### src/rtl/ecd_wb_stream_bridge_if.sv
// ecd_wb_stream_bridge_if
//   Wishbone classic slave bundle between the Caravel wrapper and the
//   stream bridge.
//   master : drives cyc/stb/we/sel/adr/dat_i, samples ack/dat_o
//   slave  : samples cyc/stb/we/sel/adr/dat_i, drives ack/dat_o
interface ecd_wb_stream_bridge_if;
  logic        wbs_cyc_i;
  logic        wbs_stb_i;
  logic        wbs_we_i;
  logic [3:0]  wbs_sel_i;
  logic [31:0] wbs_adr_i;
  logic [31:0] wbs_dat_i;
  logic        wbs_ack_o;
  logic [31:0] wbs_dat_o;

  modport master (
    output wbs_cyc_i, wbs_stb_i, wbs_we_i, wbs_sel_i, wbs_adr_i, wbs_dat_i,
    input  wbs_ack_o, wbs_dat_o
  );

  modport slave (
    input  wbs_cyc_i, wbs_stb_i, wbs_we_i, wbs_sel_i, wbs_adr_i, wbs_dat_i,
    output wbs_ack_o, wbs_dat_o
  );
endinterface

### src/rtl/ecd_wb_stream_bridge.sv
// ecd_wb_stream_bridge
//   Wishbone slave exposing a CPU->logic TX byte FIFO and a logic->CPU RX
//   byte FIFO, plus three level interrupts.
//   Ports:
//     wb_clk_i, wb_rst_i : clock, asynchronous active-high reset
//     wb                 : Wishbone slave bundle (registered ack and data)
//     tx_data/tx_valid/tx_ready : TX stream out
//     rx_data/rx_valid   : RX push strobe in (no back-pressure)
//     irq[2:0]           : registered interrupts (rx-nonempty, tx-empty, ovf)
//   Registers (offset = adr[3:2]): 0 DATA, 1 STATUS, 2 IRQ_EN, 3 IRQ_STAT.
//
//   Handshake: the TX stream transfers one byte on every rising edge where
//   tx_valid and tx_ready are both high; tx_valid never depends on
//   tx_ready, and tx_data is stable while tx_valid is high and not taken.
//   rx_valid is a push strobe with no ready: a byte arriving while RX is
//   full is dropped and recorded in rx_ovf.
module ecd_wb_stream_bridge #(
  parameter int          DEPTH    = 16,
  parameter logic [31:0] BASE_ADR = 32'h3000_0000
) (
  input  logic                   wb_clk_i,
  input  logic                   wb_rst_i,
  ecd_wb_stream_bridge_if.slave  wb,
  output logic [7:0]             tx_data,
  output logic                   tx_valid,
  input  logic                   tx_ready,
  input  logic [7:0]             rx_data,
  input  logic                   rx_valid,
  output logic [2:0]             irq
);
  localparam int PW = $clog2(DEPTH);
  localparam int CW = PW + 1;

  logic          ack_q;
  logic [31:0]   dat_q;
  logic [2:0]    irq_en;
  logic [1:0]    irq_stat;    // {tx_ovf, rx_ovf}

  logic [7:0]    tx_mem [DEPTH];
  logic [PW-1:0] tx_wr_ptr, tx_rd_ptr;
  logic [CW-1:0] tx_cnt;
  logic [7:0]    rx_mem [DEPTH];
  logic [PW-1:0] rx_wr_ptr, rx_rd_ptr;
  logic [CW-1:0] rx_cnt;

  // Decode. Gating with ack_q makes a strobe held through the ack cycle
  // complete only once, so back-to-back accesses take two cycles each.
  logic       hit, wr_acc, rd_acc;
  logic [1:0] off;
  assign hit    = wb.wbs_cyc_i & wb.wbs_stb_i & ~ack_q &
                  (wb.wbs_adr_i[31:4] == BASE_ADR[31:4]);
  assign off    = wb.wbs_adr_i[3:2];
  assign wr_acc = hit & wb.wbs_we_i;
  assign rd_acc = hit & ~wb.wbs_we_i;

  // Full/empty come from the count before this edge's updates.
  logic tx_full, tx_empty, rx_full, rx_empty;
  assign tx_full  = (tx_cnt == CW'(DEPTH));
  assign tx_empty = (tx_cnt == '0);
  assign rx_full  = (rx_cnt == CW'(DEPTH));
  assign rx_empty = (rx_cnt == '0);

  logic tx_push_req, tx_push, tx_pop, rx_push, rx_pop;
  assign tx_push_req = wr_acc & (off == 2'd0) & wb.wbs_sel_i[0];
  assign tx_push     = tx_push_req & ~tx_full;   // full: dropped even if popping
  assign tx_pop      = ~tx_empty & tx_ready;
  assign rx_push     = rx_valid & ~rx_full;      // full: dropped even if popping
  assign rx_pop      = rd_acc & (off == 2'd0) & ~rx_empty;

  assign tx_valid = ~tx_empty;
  assign tx_data  = tx_mem[tx_rd_ptr];

  always_ff @(posedge wb_clk_i or posedge wb_rst_i) begin
    if (wb_rst_i) begin
      tx_wr_ptr <= '0;
      tx_rd_ptr <= '0;
      tx_cnt    <= '0;
      for (int i = 0; i < DEPTH; i++) tx_mem[i] <= '0;
    end else begin
      if (tx_push) begin
        tx_mem[tx_wr_ptr] <= wb.wbs_dat_i[7:0];
        tx_wr_ptr         <= tx_wr_ptr + 1'b1;
      end
      if (tx_pop) tx_rd_ptr <= tx_rd_ptr + 1'b1;
      tx_cnt <= tx_cnt + CW'(tx_push) - CW'(tx_pop);
    end
  end

  always_ff @(posedge wb_clk_i or posedge wb_rst_i) begin
    if (wb_rst_i) begin
      rx_wr_ptr <= '0;
      rx_rd_ptr <= '0;
      rx_cnt    <= '0;
      for (int i = 0; i < DEPTH; i++) rx_mem[i] <= '0;
    end else begin
      if (rx_push) begin
        rx_mem[rx_wr_ptr] <= rx_data;
        rx_wr_ptr         <= rx_wr_ptr + 1'b1;
      end
      if (rx_pop) rx_rd_ptr <= rx_rd_ptr + 1'b1;
      rx_cnt <= rx_cnt + CW'(rx_push) - CW'(rx_pop);
    end
  end

  // Counts are placed at [12:8] and [20:16]; fields fit for DEPTH <= 16.
  logic [31:0] status, rdata;
  always_comb begin
    status              = '0;
    status[0]           = tx_full;
    status[1]           = tx_empty;
    status[2]           = rx_full;
    status[3]           = rx_empty;
    status[8  +: CW]    = tx_cnt;
    status[16 +: CW]    = rx_cnt;
  end

  always_comb begin
    rdata = '0;
    unique case (off)
      2'd0:    rdata = rx_empty ? 32'h0 : {1'b1, 23'b0, rx_mem[rx_rd_ptr]};
      2'd1:    rdata = status;
      2'd2:    rdata = {29'b0, irq_en};
      default: rdata = {30'b0, irq_stat};
    endcase
  end

  // Overflow flags are sticky; a set in the same edge as a W1C wins.
  logic [1:0] stat_set, stat_clr;
  assign stat_set = {tx_push_req & tx_full, rx_valid & rx_full};
  assign stat_clr = (wr_acc && off == 2'd3 && wb.wbs_sel_i[0]) ?
                    wb.wbs_dat_i[1:0] : 2'b00;

  always_ff @(posedge wb_clk_i or posedge wb_rst_i) begin
    if (wb_rst_i) begin
      ack_q    <= 1'b0;
      dat_q    <= '0;
      irq_en   <= '0;
      irq_stat <= '0;
      irq      <= '0;
    end else begin
      ack_q    <= hit;
      dat_q    <= rd_acc ? rdata : 32'h0;
      if (wr_acc && off == 2'd2 && wb.wbs_sel_i[0]) irq_en <= wb.wbs_dat_i[2:0];
      irq_stat <= (irq_stat & ~stat_clr) | stat_set;
      // Sampled from current state, so irq trails FIFO changes by one edge.
      irq      <= {irq_en[2] & (|irq_stat), irq_en[1] & tx_empty,
                   irq_en[0] & ~rx_empty};
    end
  end

  assign wb.wbs_ack_o = ack_q;
  assign wb.wbs_dat_o = dat_q;

  wire unused_bits = ^{wb.wbs_sel_i[3:1], wb.wbs_adr_i[1:0],
                       wb.wbs_dat_i[31:8]};
endmodule

### src/flat_wrapper.sv
// flat-port wrapper written by rule: the top's interface ports become plain ports
module ecd_wb_stream_bridge_flat 
#(
  parameter int          DEPTH    = 16,
  parameter logic [31:0] BASE_ADR = 32'h3000_0000
)
  (wb_clk_i, wb_rst_i, tx_data, tx_valid, tx_ready, rx_data, rx_valid, irq, wb_wbs_cyc_i, wb_wbs_stb_i, wb_wbs_we_i, wb_wbs_sel_i, wb_wbs_adr_i, wb_wbs_dat_i, wb_wbs_ack_o, wb_wbs_dat_o);
  ecd_wb_stream_bridge_if wb_i ();
  input  logic wb_clk_i;
  input  logic wb_rst_i;
  output logic [7:0] tx_data;
  output logic tx_valid;
  input  logic tx_ready;
  input  logic [7:0] rx_data;
  input  logic rx_valid;
  output logic [2:0] irq;
  input wire logic [$bits(wb_i.wbs_cyc_i)-1:0] wb_wbs_cyc_i;
  input wire logic [$bits(wb_i.wbs_stb_i)-1:0] wb_wbs_stb_i;
  input wire logic [$bits(wb_i.wbs_we_i)-1:0] wb_wbs_we_i;
  input wire logic [$bits(wb_i.wbs_sel_i)-1:0] wb_wbs_sel_i;
  input wire logic [$bits(wb_i.wbs_adr_i)-1:0] wb_wbs_adr_i;
  input wire logic [$bits(wb_i.wbs_dat_i)-1:0] wb_wbs_dat_i;
  output wire logic [$bits(wb_i.wbs_ack_o)-1:0] wb_wbs_ack_o;
  output wire logic [$bits(wb_i.wbs_dat_o)-1:0] wb_wbs_dat_o;
  assign wb_i.wbs_cyc_i = wb_wbs_cyc_i;
  assign wb_i.wbs_stb_i = wb_wbs_stb_i;
  assign wb_i.wbs_we_i = wb_wbs_we_i;
  assign wb_i.wbs_sel_i = wb_wbs_sel_i;
  assign wb_i.wbs_adr_i = wb_wbs_adr_i;
  assign wb_i.wbs_dat_i = wb_wbs_dat_i;
  assign wb_wbs_ack_o = wb_i.wbs_ack_o;
  assign wb_wbs_dat_o = wb_i.wbs_dat_o;
  ecd_wb_stream_bridge #(.DEPTH(DEPTH), .BASE_ADR(BASE_ADR)) u_core (.wb_clk_i(wb_clk_i), .wb_rst_i(wb_rst_i), .wb(wb_i), .tx_data(tx_data), .tx_valid(tx_valid), .tx_ready(tx_ready), .rx_data(rx_data), .rx_valid(rx_valid), .irq(irq));
endmodule
### config.mk
export PLATFORM = ihp-sg13g2
export DESIGN_NAME = ecd_wb_stream_bridge_flat
export DESIGN_NICKNAME = d
export VERILOG_FILES = /design/src/rtl/ecd_wb_stream_bridge_if.sv /design/src/rtl/ecd_wb_stream_bridge.sv /design/src/flat_wrapper.sv
export SDC_FILE = /design/constraint.sdc
export NUM_CORES = 1
export LEC_CHECK = 0
export ABC_CLOCK_PERIOD_IN_PS = 11800
export BUFFER_PORTS_ARGS = -buffer_cell sg13g2_buf_2
export CAP_MARGIN = 0
export CELL_PAD_IN_SITES_DETAIL_PLACEMENT = 1
export CELL_PAD_IN_SITES_GLOBAL_PLACEMENT = 1
export CORE_MARGIN = 20
export CORE_UTILIZATION = 44
export DETAILED_ROUTE_END_ITERATION = 6
export HOLD_SLACK_MARGIN = 0.15
export PLACE_DENSITY_LB_ADDON = 0.2
export SETUP_SLACK_MARGIN = 0.3
export SLEW_MARGIN = 15
export SYNTH_ARGS = -nofsm -noshare
export SYNTH_HDL_FRONTEND = slang
export SYNTH_SLANG_ARGS = --single-unit
### constraint.sdc
create_clock -name wb_clk_i -period 11.8 [get_ports wb_clk_i]
set_clock_uncertainty 0.15 [all_clocks]
set_input_delay 2.36 -clock wb_clk_i [delete_from_list [all_inputs] [get_ports wb_clk_i]]
set_output_delay 2.36 -clock wb_clk_i [all_outputs]
set_load 0.01 [all_outputs]
-- After elaboration in Yosys (flattened, before gate mapping)
Cells that the tools add are included.
- memories kept: 0
- memory bits (read-only): 0
- bits in writable memories: 0
- output and inout port bits: 45
- latch bits: 0
- bits in registers: 323
- input port bits: 83
- logic and storage cells: 119
- bitwise gates (word level): 30
- reductions and logical operators: 10
- shifts and indexed selects: 0
- mux-type cells: 16
- div/mod/pow operators: 0
- add/sub/neg operators: 8
- equality and inequality tests: 6
- $lt $le $gt $ge: 6
- multipliers: 0
- operators by type and width (operator ; count):
    bitwise mux 128 bit ; 2
    one-hot mux 32 bit (3 select lines) ; 1
    binary-select mux 8 bit (select 4 bit) ; 2
    demux 8 bit (select 4 bit) ; 2
    two-way mux 32 bit ; 2
    two-way mux 8 bit ; 6
    == test 28 x 26 -> 1 bit (second input constant) ; 1
    greater-or-equal comparator 5 bit (second input constant) ; 4
    NOT 4 -> 5 bit ; 4
    bitwise AND 1 bit ; 17
    adder 4 x 1 -> 4 bit (second input constant) ; 4
    adder 5 x 1 -> 5 bit ; 2
    == test 5 bit (second input constant) ; 2
    zero test 5 bit ; 2
    < comparator 5 x 1 -> 1 bit (second input constant) ; 2
    subtractor 5 x 1 -> 5 bit ; 2
    logical AND 1 bit ; 6
    NOT 1 bit ; 6
    == test 2 bit (second input constant) ; 2
    bitwise AND 2 bit ; 1
    == test 2 x 1 -> 1 bit (second input constant) ; 1
    zero test 2 bit ; 1
    two-way mux 2 bit ; 1
    NOT 2 bit ; 1
    2 further kinds ; 2

-- Longest topological paths before layout
Gate-level depths: netlist of the first run.
- depth in word-level cells: 10
- mapped depth: 10
- depth with buffers taken out: 7

-- Worst setup path after synthesis of the first run
OpenSTA, ideal clock, no wires.
- kind: reg-to-output
- from: reg u_core.tx_rd_ptr[0]
- to: out tx_data[0]
- arrival: 1.247 ns
- buffers on the path: 2
- cell stages (with the launch flop): 5
- slack: 8.043 ns
- data required time: 9.290 ns
- cells stage by stage: dfrbpq_1 buf_1 buf_1 mux4_1 mux4_1
- longest elaborated chain between the ends: 4
- RTL lines (element ; RTL line ; RTL):
    from (decl) ; ecd_wb_stream_bridge.sv:40 ; logic [PW-1:0] tx_wr_ptr, tx_rd_ptr;
    from (signal assigned) ; ecd_wb_stream_bridge.sv:84 ; if (tx_pop) tx_rd_ptr <= tx_rd_ptr + 1'b1;
    NOT 4 -> 5 bit (not written as such) ; ecd_wb_stream_bridge.sv:71 ; assign tx_data = tx_mem[tx_rd_ptr];
    binary-select mux 8 bit (select 4 bit) ; ecd_wb_stream_bridge.sv:71 ;
    two-way mux 8 bit (not written as such) (2 in a row) ; ecd_wb_stream_bridge.sv:71 ;
    to (decl) ; flat_wrapper.sv:11 ; output logic [7:0] tx_data;
No other way between the ends. The select of a mux whose other input is x is not followed.

-- Final worst setup path of the first run
- from: reg u_core.tx_rd_ptr[1]
- to: out tx_data[0]
Same word-level chain as after synthesis.

==> results of run 1 <==
-- how the worst min path moves through the flow --
stage                                          to  slack [ns]  depth (start not counted)                start
final                         u_core.rx_wr_ptr[2]        0.15                          1  u_core.rx_wr_ptr[2]
after global routing          u_core.rx_wr_ptr[0]        0.17                          1  u_core.rx_wr_ptr[0]
after CTS                        u_core.rx_cnt[3]        0.16                          1     u_core.rx_cnt[3]
after global placement        u_core.rx_wr_ptr[2]        0.14                          1  u_core.rx_wr_ptr[2]
after detailed placement  u_core.wb.wbs_dat_o[17]        0.15                          1     u_core.rx_cnt[1]
after floorplan                     u_core.irq[2]        0.11                          2     u_core.irq_en[2]
-- layout by cell type, fill, tap and decap left out, types with 4 or more instances in the layout --
cell / instances
and2_1: 19
a21oi_1: 12
nor4_1: 6
mux4_1: 75
dfrbpq_1: 310
nand3_1: 18
nor2_1: 22
buf_2: 85
and3_1: 6
buf_16: 40
inv_1: 16
nor2b_1: 15
a22oi_1: 4
mux2_1: 271
xnor2_1: 18
nand4_1: 6
tielo: 13
xor2_1: 4
nor4_2: 6
o21ai_1: 17
buf_1: 115
nand2_1: 43
nor3_1: 12
buf_8: 9
-- routing by layer --
metal	vias to the layer above	track usage [%]	share of wire [%]
Metal5	-	0	0
Metal4	0	0.160	1.1
Metal3	58	12.1	42
Metal2	4044	20.4	57
Metal1	4224	-	-
-- power by group through the flow --
stage | Combinational [mW] | Clock, mW | Sequential [mW]
final | 0.526 | 0.850 | 1.84
after global routing | 0.562 | 0.891 | 1.86
after CTS | 0.530 | 0.855 | 1.84
after detailed placement | 0.528 | 0 | 1.85
after global placement | 0.519 | 0 | 1.85
after floorplan | 0.467 | 0 | 1.83
-- metrics by stage --
step                setup slack [ns]  power (mW)  hold slack [ns]
floorplan                       3.86        2.30            0.114
global placement                7.39        2.37            0.136
detailed placement              7.33        2.38            0.150
CTS                             7.16        3.23            0.159
global route                    7.08        3.31            0.173
finish                          7.23        3.21            0.151
-- layout make-up --
type,count,area [um^2],share of cell area (%)
flip-flops and latches,310,15200,52.4
multi-input cells,569,9960,34.4
clock buffers,49,2030,6.99
repair buffers,200,1610,5.54
inverters,17,98.0,0.338
tie cells,13,94.3,0.326
clock inverters,1,7.26,0.0250
-- worst max-delay path, cell delays in order, from the launching register on --
cell,delay (ns)
dfrbpq_1,0.30
buf_1,0.34
buf_1,0.31
buf_1,0.27
mux4_1,0.21
mux4_1,0.22
buf_2,0.10
-- logic make-up (layout without fill, tap and decap cells) --
group                     after synthesis  in the layout
muxes                                 346            346
DFF                                   310            310
and+or+nand+nor                       168            168
buffers and inverters                 134            267
AOI/OAI and AO/OA                      33             33
xor gates and xnor gates               22             22
other                                   1             13
-- state kept, by name, indices dropped and copies added (netlist names) --
register / flops
u_core.rx_mem: 128
u_core.tx_mem: 128
u_core.wb.wbs_dat_o: 19
u_core.rx_cnt: 5
u_core.tx_cnt: 5
u_core.rx_rd_ptr: 4
u_core.rx_wr_ptr: 4
u_core.tx_rd_ptr: 4
u_core.tx_wr_ptr: 4
u_core.irq: 3
u_core.irq_en: 3
u_core.irq_stat: 2
u_core.wb.wbs_ack_o: 1
==> results.toml, run 1 <==
[layout]
fin_util_pct = 49.0
n_antenna_cell = 0
instances_no_fill = 1159
fillers = 3392
area_growth_pct = 9.92
final_area_um2 = 29000
drive_above_1_share_pct = 12.6
layout.nets = 1242

[synth]
synth.avg_cell_area_um2 = 26.0
yosysTopAreaCellShare_pct = 57.6
synthFlopType = "dfrbpq_1"
synthSimpleGateAreaFrac_pct = 5.93
ys_warn_count = 1
synth_xor_area_share_pct = 1.21
synth_seq_cells = 310
synth.area.top_cells = "dfrbpq_1 58%, mux2_1 19%, mux4_1 11%, buf_1 1.9%, nand2_1 1.2%"
synth_compound_area_share_pct = 1.16
syn_area_um2 = 26400
syn-instance-count = 1014
yosysUniqueCellTypes = 33
synth_comb_area_leader = "multiplexers"
synth.area.mux_share_pct = 29.5
synth_largest_area_cell = "dfrbpq_1"
ys_seq_area_share_pct = 57.6
synth_common_cells = "310 x dfrbpq_1, 271 x mux2_1, 75 x mux4_1, 68 x buf_1, 43 x nand2_1"
yosysMostFrequentCell = "dfrbpq_1"

[routing]
dr_wl_metal3_mm = 20.6
vias = 8326
wl_metal2_mm = 27.8
dr.pass1.iters = 4
wl_per_cell_um = 42.2
wirelength_mm = 48.9
drc = 0
via_per_inst = 7.18
drtAntennaViolNets = 0
dr.first_iter.drc_count = 330
wl_metal4_um = 552

[grt]
grt_pass1_wl_mm = 73.7
grt_pass1_vias = 9413
grtUsageTotal_pct = 7.92
overflow = 0
grt_antenna_before_repair = 0
grt_max_degree = 9

[timing]
fin_crit_sh_pct = 38.8
drv_fanout = 0
final-hold-violation-count = 0
fmax_mhz = 219
tightest_slew_ns = 0.750
slew_headroom_pct = 70.1
setup_violations = 0
rsz0062_at_grt = "no"
setup_tns_ns = 0
slew_violations = 0
period_minus_slack_ns = 4.57

[worst_setup_path]
r2r_end = "u_core.tx_mem[104]"
crit_end = "tx_data[0]"
reg2reg_depth = 7
r2r-start = "u_core.tx_cnt[1]"
critPathLaunchType = "flip-flop"
cp-end-kind = "output port"
crit_arrival_ns = 2.06
cp.required_ns = 9.29
crit_start = "u_core.tx_rd_ptr[1]"
crit_type = "reg -> out"
r2r_slack_ns = 9.58
critical_path.max_fanout = 8

[power_and_ir_drop]
p_clk_share_pct = 26.4
p_sw_mw = 0.569
p_int_mw = 2.64
netSwitchingFraction_pct = 17.7
combPwrFrac_pct = 16.4
p_seq_share_pct = 57.2
p_leak_nw = 2010
ir_drop_mv = 4.99
p_per_area_nw_per_um2 = 111

[floorplan]
core_area_um2 = 59100
dieWidth_um = 285
rows = 64
dieArea_um2 = 81100
die_h_um = 285
start_util_pct = 44.6
io_pins = 128
taps = 0

[cts]
clk_path_buf_depth = 3
hold_buffers = 0
cts_setup_buffers = 0
cts_resized = 0
cts-buffers-inserted = 48
cts_tree = "done"
cts.clk_slew.worst_paths_ns = 0.03
root_buffer = "buf_8"
cts.sinks = 310
clock_latency_ns = 0.31
htreeDepth = 3

[outcome]
outcome = "completed"

[place]
dpl.cell_count = 1109
port_buffers = 85
dpl_cell_area_um2 = 26900
place.detailed.hpwl_mm = 34.6
globalplace.congestion = 0.471

[run]
max-cap-violations = 0

[min_path]
hp-class = "reg -> reg"
Note: power is estimated with default switching activity, not from simulation.
==> run 2, diff against run 1 <==
Settings changed: ABC_AREA set to 1, ABC_CLOCK_PERIOD_IN_PS 11800 to 3700, CORE_UTILIZATION 44 to 43.
Clock period 11.8 ns to 3.7 ns, I/O delays scaled along.
==> results.toml, run 2 <==
[outcome]
outcome = "completed"

[synth]
synthSimpleGateAreaFrac_pct = 20.5
synth.area.top_cells = "dfrbpq_1 57%, o21ai_1 8.3%, nand2_1 7.9%, a21oi_1 5.3%, nor2_1 3.8%"
synth_xor_area_share_pct = 1.30
synth.area.mux_share_pct = 0.0678
synth_common_cells = "310 x dfrbpq_1, 292 x nand2_1, 246 x o21ai_1, 157 x a21oi_1, 140 x nor2_1"
synth_largest_area_cell = "dfrbpq_1"
syn_area_um2 = 26800
yosysUniqueCellTypes = 29
synth_seq_cells = 310
yosysTopAreaCellShare_pct = 56.7
synth_compound_area_share_pct = 15.4
ys_warn_count = 1
syn-instance-count = 1675
synth.avg_cell_area_um2 = 16.0
yosysMostFrequentCell = "dfrbpq_1"
synth_comb_area_leader = "simple AND/OR/NAND/NOR gates"
ys_seq_area_share_pct = 56.7
synthFlopType = "dfrbpq_1"

[cts]
clk_path_buf_depth = 3
htreeDepth = 3
cts_tree = "done"
cts.sinks = 310
root_buffer = "buf_8"
hold_buffers = 99
clock_latency_ns = 0.32
cts.clk_slew.worst_paths_ns = 0.03
cts_resized = 0
cts-buffers-inserted = 48
cts_setup_buffers = 0

[routing]
wirelength_mm = 59.5
wl_per_cell_um = 29.7
wl_metal2_mm = 31.4
drc = 0
wl_metal4_um = 607
dr.first_iter.drc_count = 500
dr.pass1.iters = 4
vias = 12600
via_per_inst = 6.29
drtAntennaViolNets = 0
dr_wl_metal3_mm = 27.5

[worst_setup_path]
critPathBufInv = 4
critical_path.max_fanout = 8
r2r_end = "u_core.tx_mem[97]"
cp-end-kind = "output port"
reg2reg_depth = 14
path_delay_family = "buffers and inverters"
max_stage_delay_ns = 0.33
crit_path_top_delay_cell = "nor2_1"
r2r_slack_ns = 1.47
crit_chain = "inv_1 > nor2_1 > buf_1 > buf_1 > a22oi_1 > a21oi_1 > nor3_1 > nor2_1 > buf_2"
crit_type = "reg -> out"
crit_arrival_ns = 2.02
cp.required_ns = 2.81
critPathLaunchType = "flip-flop"
r2r-start = "u_core.wb.wbs_ack_o"

[timing]
final-hold-violation-count = 0
worst_slack_ns = 0.794
setup_tns_ns = 0
slew_headroom_pct = 82.8
slew_violations = 0
fmax_mhz = 344
tightest_slew_ns = 0.430
rsz0062_at_grt = "no"
period_minus_slack_ns = 2.91
fin_crit_sh_pct = 78.5
drv_fanout = 0
setup_violations = 0

[floorplan]
taps = 0
dieArea_um2 = 83800
dieWidth_um = 290
io_pins = 128
core_area_um2 = 61200
start_util_pct = 43.7
rows = 65
die_h_um = 290

[power_and_ir_drop]
p_per_area_nw_per_um2 = 331
p_leak_nw = 1850
finalPower_mw = 10.5
p_sw_mw = 2.43
ir_drop_mv = 12.2
combPwrFrac_pct = 18.3
netSwitchingFraction_pct = 23.1
p_seq_share_pct = 55.7
p_int_mw = 8.08
p_clk_share_pct = 26.0

[grt]
grt_pass1_wl_mm = 93.0
grtUsageTotal_pct = 9.19
grt_antenna_before_repair = 0
overflow = 0
grt_pass1_vias = 13400
grt_max_degree = 9

[place]
port_buffers = 85
globalplace.congestion = 0.515
place_ws_ns = 0.875
place.detailed.hpwl_mm = 43.7
dpl.cell_count = 1853

[layout]
drive_above_1_share_pct = 9.44
fin_util_pct = 51.8
mostFrequentLayoutCells = "310 x dfrbpq_1, 292 x nand2_1, 246 x o21ai_1"
layout.nets = 2085
n_antenna_cell = 0
instances_no_fill = 2002
layout_commonest_cell = "dfrbpq_1"
area_growth_pct = 18.4

[min_path]
hp-class = "reg -> reg"
hold_depth = 2
holdPathEnd = "u_core.tx_mem[81]"
hold_start = "u_core.tx_mem[81]"

[run]
max-cap-violations = 0
run 2: cell types whose count changed after synthesis, sizes merged, moves of 10 or more:
cell	before	now
o21ai	17	246
mux4	75	0
nand2b	3	57
nor4	12	2
mux2	271	1
and2	19	0
a22oi	4	25
a21oi	12	157
inv	17	99
nand2	44	318
nand3	18	95
a221oi	0	14
nor2	24	160
run 2: worst register-to-register path, delay by kind of cell, from the launching register on:
| family | cells | stage delay (ns) |
|---|---|---|
| buf+inv | 4 | 0.55 |
| compound gates | 1 | 0.11 |
| flops | 1 | 0.19 |
| simple gates | 9 | 1.10 |
run 2: cells by family (layout without fill, tap and decap cells):
logic type,count (synthesis),in the layout
muxes,1,1
other,1,13
AOI/OAI and AO/OA,442,442
xor gates and xnor gates,24,24
and+or+nand+nor,677,677
DFF,310,310
buffers and inverters,220,535
run 2: worst max-delay path by stage:
stage / slack [ns] / from / to / cells past startpoint
global placement: 0.93 / wb_wbs_adr_i[4] / u_core.tx_mem[98] / 15
global route: 0.56 / u_core.tx_rd_ptr[1] / tx_data[1] / 9
finish: 0.79 / u_core.tx_rd_ptr[1] / tx_data[2] / 9
floorplan: 1.25 / wb_rst_i / u_core.irq[0] / 1
detailed placement: 0.88 / wb_wbs_adr_i[30] / u_core.tx_mem[96] / 15
CTS: 0.71 / u_core.tx_rd_ptr[1] / tx_data[2] / 9
run 2: power by group through the flow:
stage / registers (mW) / logic [mW] / clock network (mW)
CTS: 5.86 / 1.93 / 2.75
global route: 5.91 / 2.17 / 2.87
global placement: 5.88 / 1.78 / 0
finish: 5.86 / 1.92 / 2.73
floorplan: 5.82 / 1.25 / 0
detailed placement: 5.89 / 1.84 / 0
run 2: routing by layer:
metal	global-route usage (%)	up-vias	part of all wire, %
Metal1	-	6445	-
Metal2	22.2	6022	53
Metal3	15.2	122	46
Metal4	0.0153	2	1.0
Metal5	0	-	0.012
run 2: final cells by class:
class	count	area (um^2)
Sequential cell	310	15200
Fill cell	4073	29500
Clock inverter	1	7.26
Clock buffer	49	2030
Inverter	99	561
Tie cell	13	94.3
Multi-Input combinational cell	1144	9980
Timing Repair Buffer	386	3860
run 2: stage by stage:
| step | hold slack (ns) | area (um^2) |
|---|---|---|
| CTS | 0.150 | 31700 |
| detailed placement | 0.129 | 28100 |
| global route | 0.163 | 31700 |
| finish | 0.147 | 31700 |
| floorplan | 0.115 | 26900 |
| global placement | 0.126 | 28100 |
==> run 3, diff against run 2 <==
Settings changed: ABC_CLOCK_PERIOD_IN_PS 3700 to 2900, CORE_UTILIZATION 43 to 44.
Clock period 3.7 ns to 2.9 ns, I/O delays scaled along.
==> results.toml, run 3 (synthesized netlist as in run 2, its figures left out) <==
[run]
max-cap-violations = 0

[floorplan]
dieArea_um2 = 82200
die_h_um = 287
core_area_um2 = 59600
rows = 64
taps = 0
start_util_pct = 45.0
dieWidth_um = 287
io_pins = 128

[power_and_ir_drop]
p_seq_share_pct = 55.9
combPwrFrac_pct = 18.3
p_leak_nw = 1770
netSwitchingFraction_pct = 22.9
p_per_area_nw_per_um2 = 425
p_int_mw = 10.3
p_clk_share_pct = 25.8
ir_drop_mv = 5.45
p_sw_mw = 3.07

[worst_setup_path]
critPathLaunchType = "flip-flop"
crit_path_top_delay_cell = "buf_1"
cp.required_ns = 2.17
crit_chain = "inv_1 > buf_1 > buf_1 > nand3_1 > nand3_1 > nand3_1 > nand2_1 > buf_2"
critical_path.max_fanout = 8
r2r_slack_ns = 0.81
crit_type = "reg -> out"
reg2reg_depth = 10
crit_top_cell = "nand3_1"
max_stage_delay_ns = 0.23
crit_arrival_ns = 1.69
cp-end-kind = "output port"

[routing]
drc = 0
dr.pass1.iters = 5
wirelength_mm = 59.7
via_per_inst = 6.22
dr_wl_metal3_mm = 28.2
dr.first_iter.drc_count = 509
vias = 12400
drtAntennaViolNets = 0
wl_metal4_um = 700
wl_per_cell_um = 30.0
wl_metal2_mm = 30.7

[layout]
n_antenna_cell = 0
layout.nets = 2073
layout_commonest_cell = "dfrbpq_1"
mostFrequentLayoutCells = "310 x dfrbpq_1, 292 x nand2_1, 246 x o21ai_1"
area_growth_pct = 17.7
drive_above_1_share_pct = 10.0
fillers = 3878

[grt]
grt_antenna_before_repair = 0
grt_pass1_vias = 13300
grt_max_degree = 9
grt_pass1_wl_mm = 92.9
overflow = 0
grtUsageTotal_pct = 9.48

[timing]
tightest_slew_ns = 0.448
setup_tns_ns = 0
holdWs_ns = 0.146
fin_crit_sh_pct = 83.5
period_minus_slack_ns = 2.42
setup_violations = 0
slew_headroom_pct = 82.1
worst_slack_ns = 0.479
final-hold-violation-count = 0
drv_fanout = 0
rsz0062_at_grt = "no"
slew_violations = 0
fmax_mhz = 413

[place]
globalplace.congestion = 0.471
place_ws_ns = 0.365
port_buffers = 85
place.detailed.hpwl_mm = 44.5

[cts]
cts.clk_slew.worst_paths_ns = 0.03
root_buffer = "buf_8"
htreeDepth = 3
cts.sinks = 310
cts-buffers-inserted = 48
clock_latency_ns = 0.31
clk_path_buf_depth = 3
cts_tree = "done"

[min_path]
hp-class = "reg -> reg"
hold_depth = 2

[outcome]
outcome = "completed"
run 3: cell types whose count changed in the layout (fill, tap and decap cells not counted), moves of 2 or more:
cell           delta
buf_2             +6
dlygate4sd3_1    -18
buf_4             +2
buf_1             -3
run 3: worst max-delay path: cells and delay by family, from the launching register on:
| family | cells | cell delay, ns |
|---|---|---|
| buffers and inverters | 4 | 0.69 |
| DFF | 1 | 0.17 |
| and+or+nand+nor | 4 | 0.52 |
run 3: power by group through the flow:
| stage | Sequential, mW | Combinational [mW] | Clock, mW |
|---|---|---|---|
| 4_1_cts | 7.49 | 2.43 | 3.49 |
| 2_1_floorplan | 7.43 | 1.59 | 0 |
| 5_1_grt | 7.55 | 2.76 | 3.64 |
| 3_5_place_dp | 7.53 | 2.32 | 0 |
| 3_3_place_gp | 7.51 | 2.24 | 0 |
| 6_report | 7.49 | 2.45 | 3.46 |
run 3: area by class of cell:
cell class,instances,area [um^2],area share [%]
clock buffer,49,2030,6.43
inverter,99,561,1.78
tie,13,94.3,0.299
sequential,310,15200,48.2
multi-input combinational,1144,9990,31.7
clock inverter,1,7.26,0.0230
timing repair buffer,374,3650,11.6
run 3: worst paths after layout:
path | startpoint | end
worst min register to register | u_core.rx_mem[38] | u_core.rx_mem[38]
min in group asynchronous | wb_rst_i | u_core.rx_mem[38]
max in group asynchronous | wb_rst_i | u_core.rx_mem[117]
worst max register to register | u_core.rx_rd_ptr[1] | u_core.wb.wbs_dat_o[1]
worst max-delay path | u_core.tx_rd_ptr[1] | tx_data[0]
worst min-delay path | u_core.rx_mem[38] | u_core.rx_mem[38]
run 3: per-layer routing:
| metal | up-vias | global-route usage [%] | share of wire, % |
|---|---|---|---|
| Metal2 | 5812 | 22.2 | 51 |
| Metal1 | 6424 | - | - |
| Metal5 | - | 0 | 0.19 |
| Metal4 | 7 | 0.0789 | 1.2 |
| Metal3 | 125 | 16.2 | 47 |
run 3: through the flow:
step / power [mW] / cell area (um^2) / cells / util [%]
floorplan: 9.02 / 26900 / 1687 / -
global placement: 9.75 / 28100 / 1854 / 47.2
detailed placement: 9.85 / 28100 / 1854 / 47.2
CTS: 13.4 / 31500 / 1985 / 52.8
global route: 14.0 / 31500 / 1990 / 52.9
finish: 13.4 / 31500 / 1990 / 52.9
run 3: what timing repair did:
action / CTS / global route
hold buffers: 81 / 0
setup endpoints to repair: 4 / 8
pin swaps: 0 / 1
setup buffers: 0 / 5
gates resized for setup: 1 / 3
endpoints found under the hold margin: 81 / 0
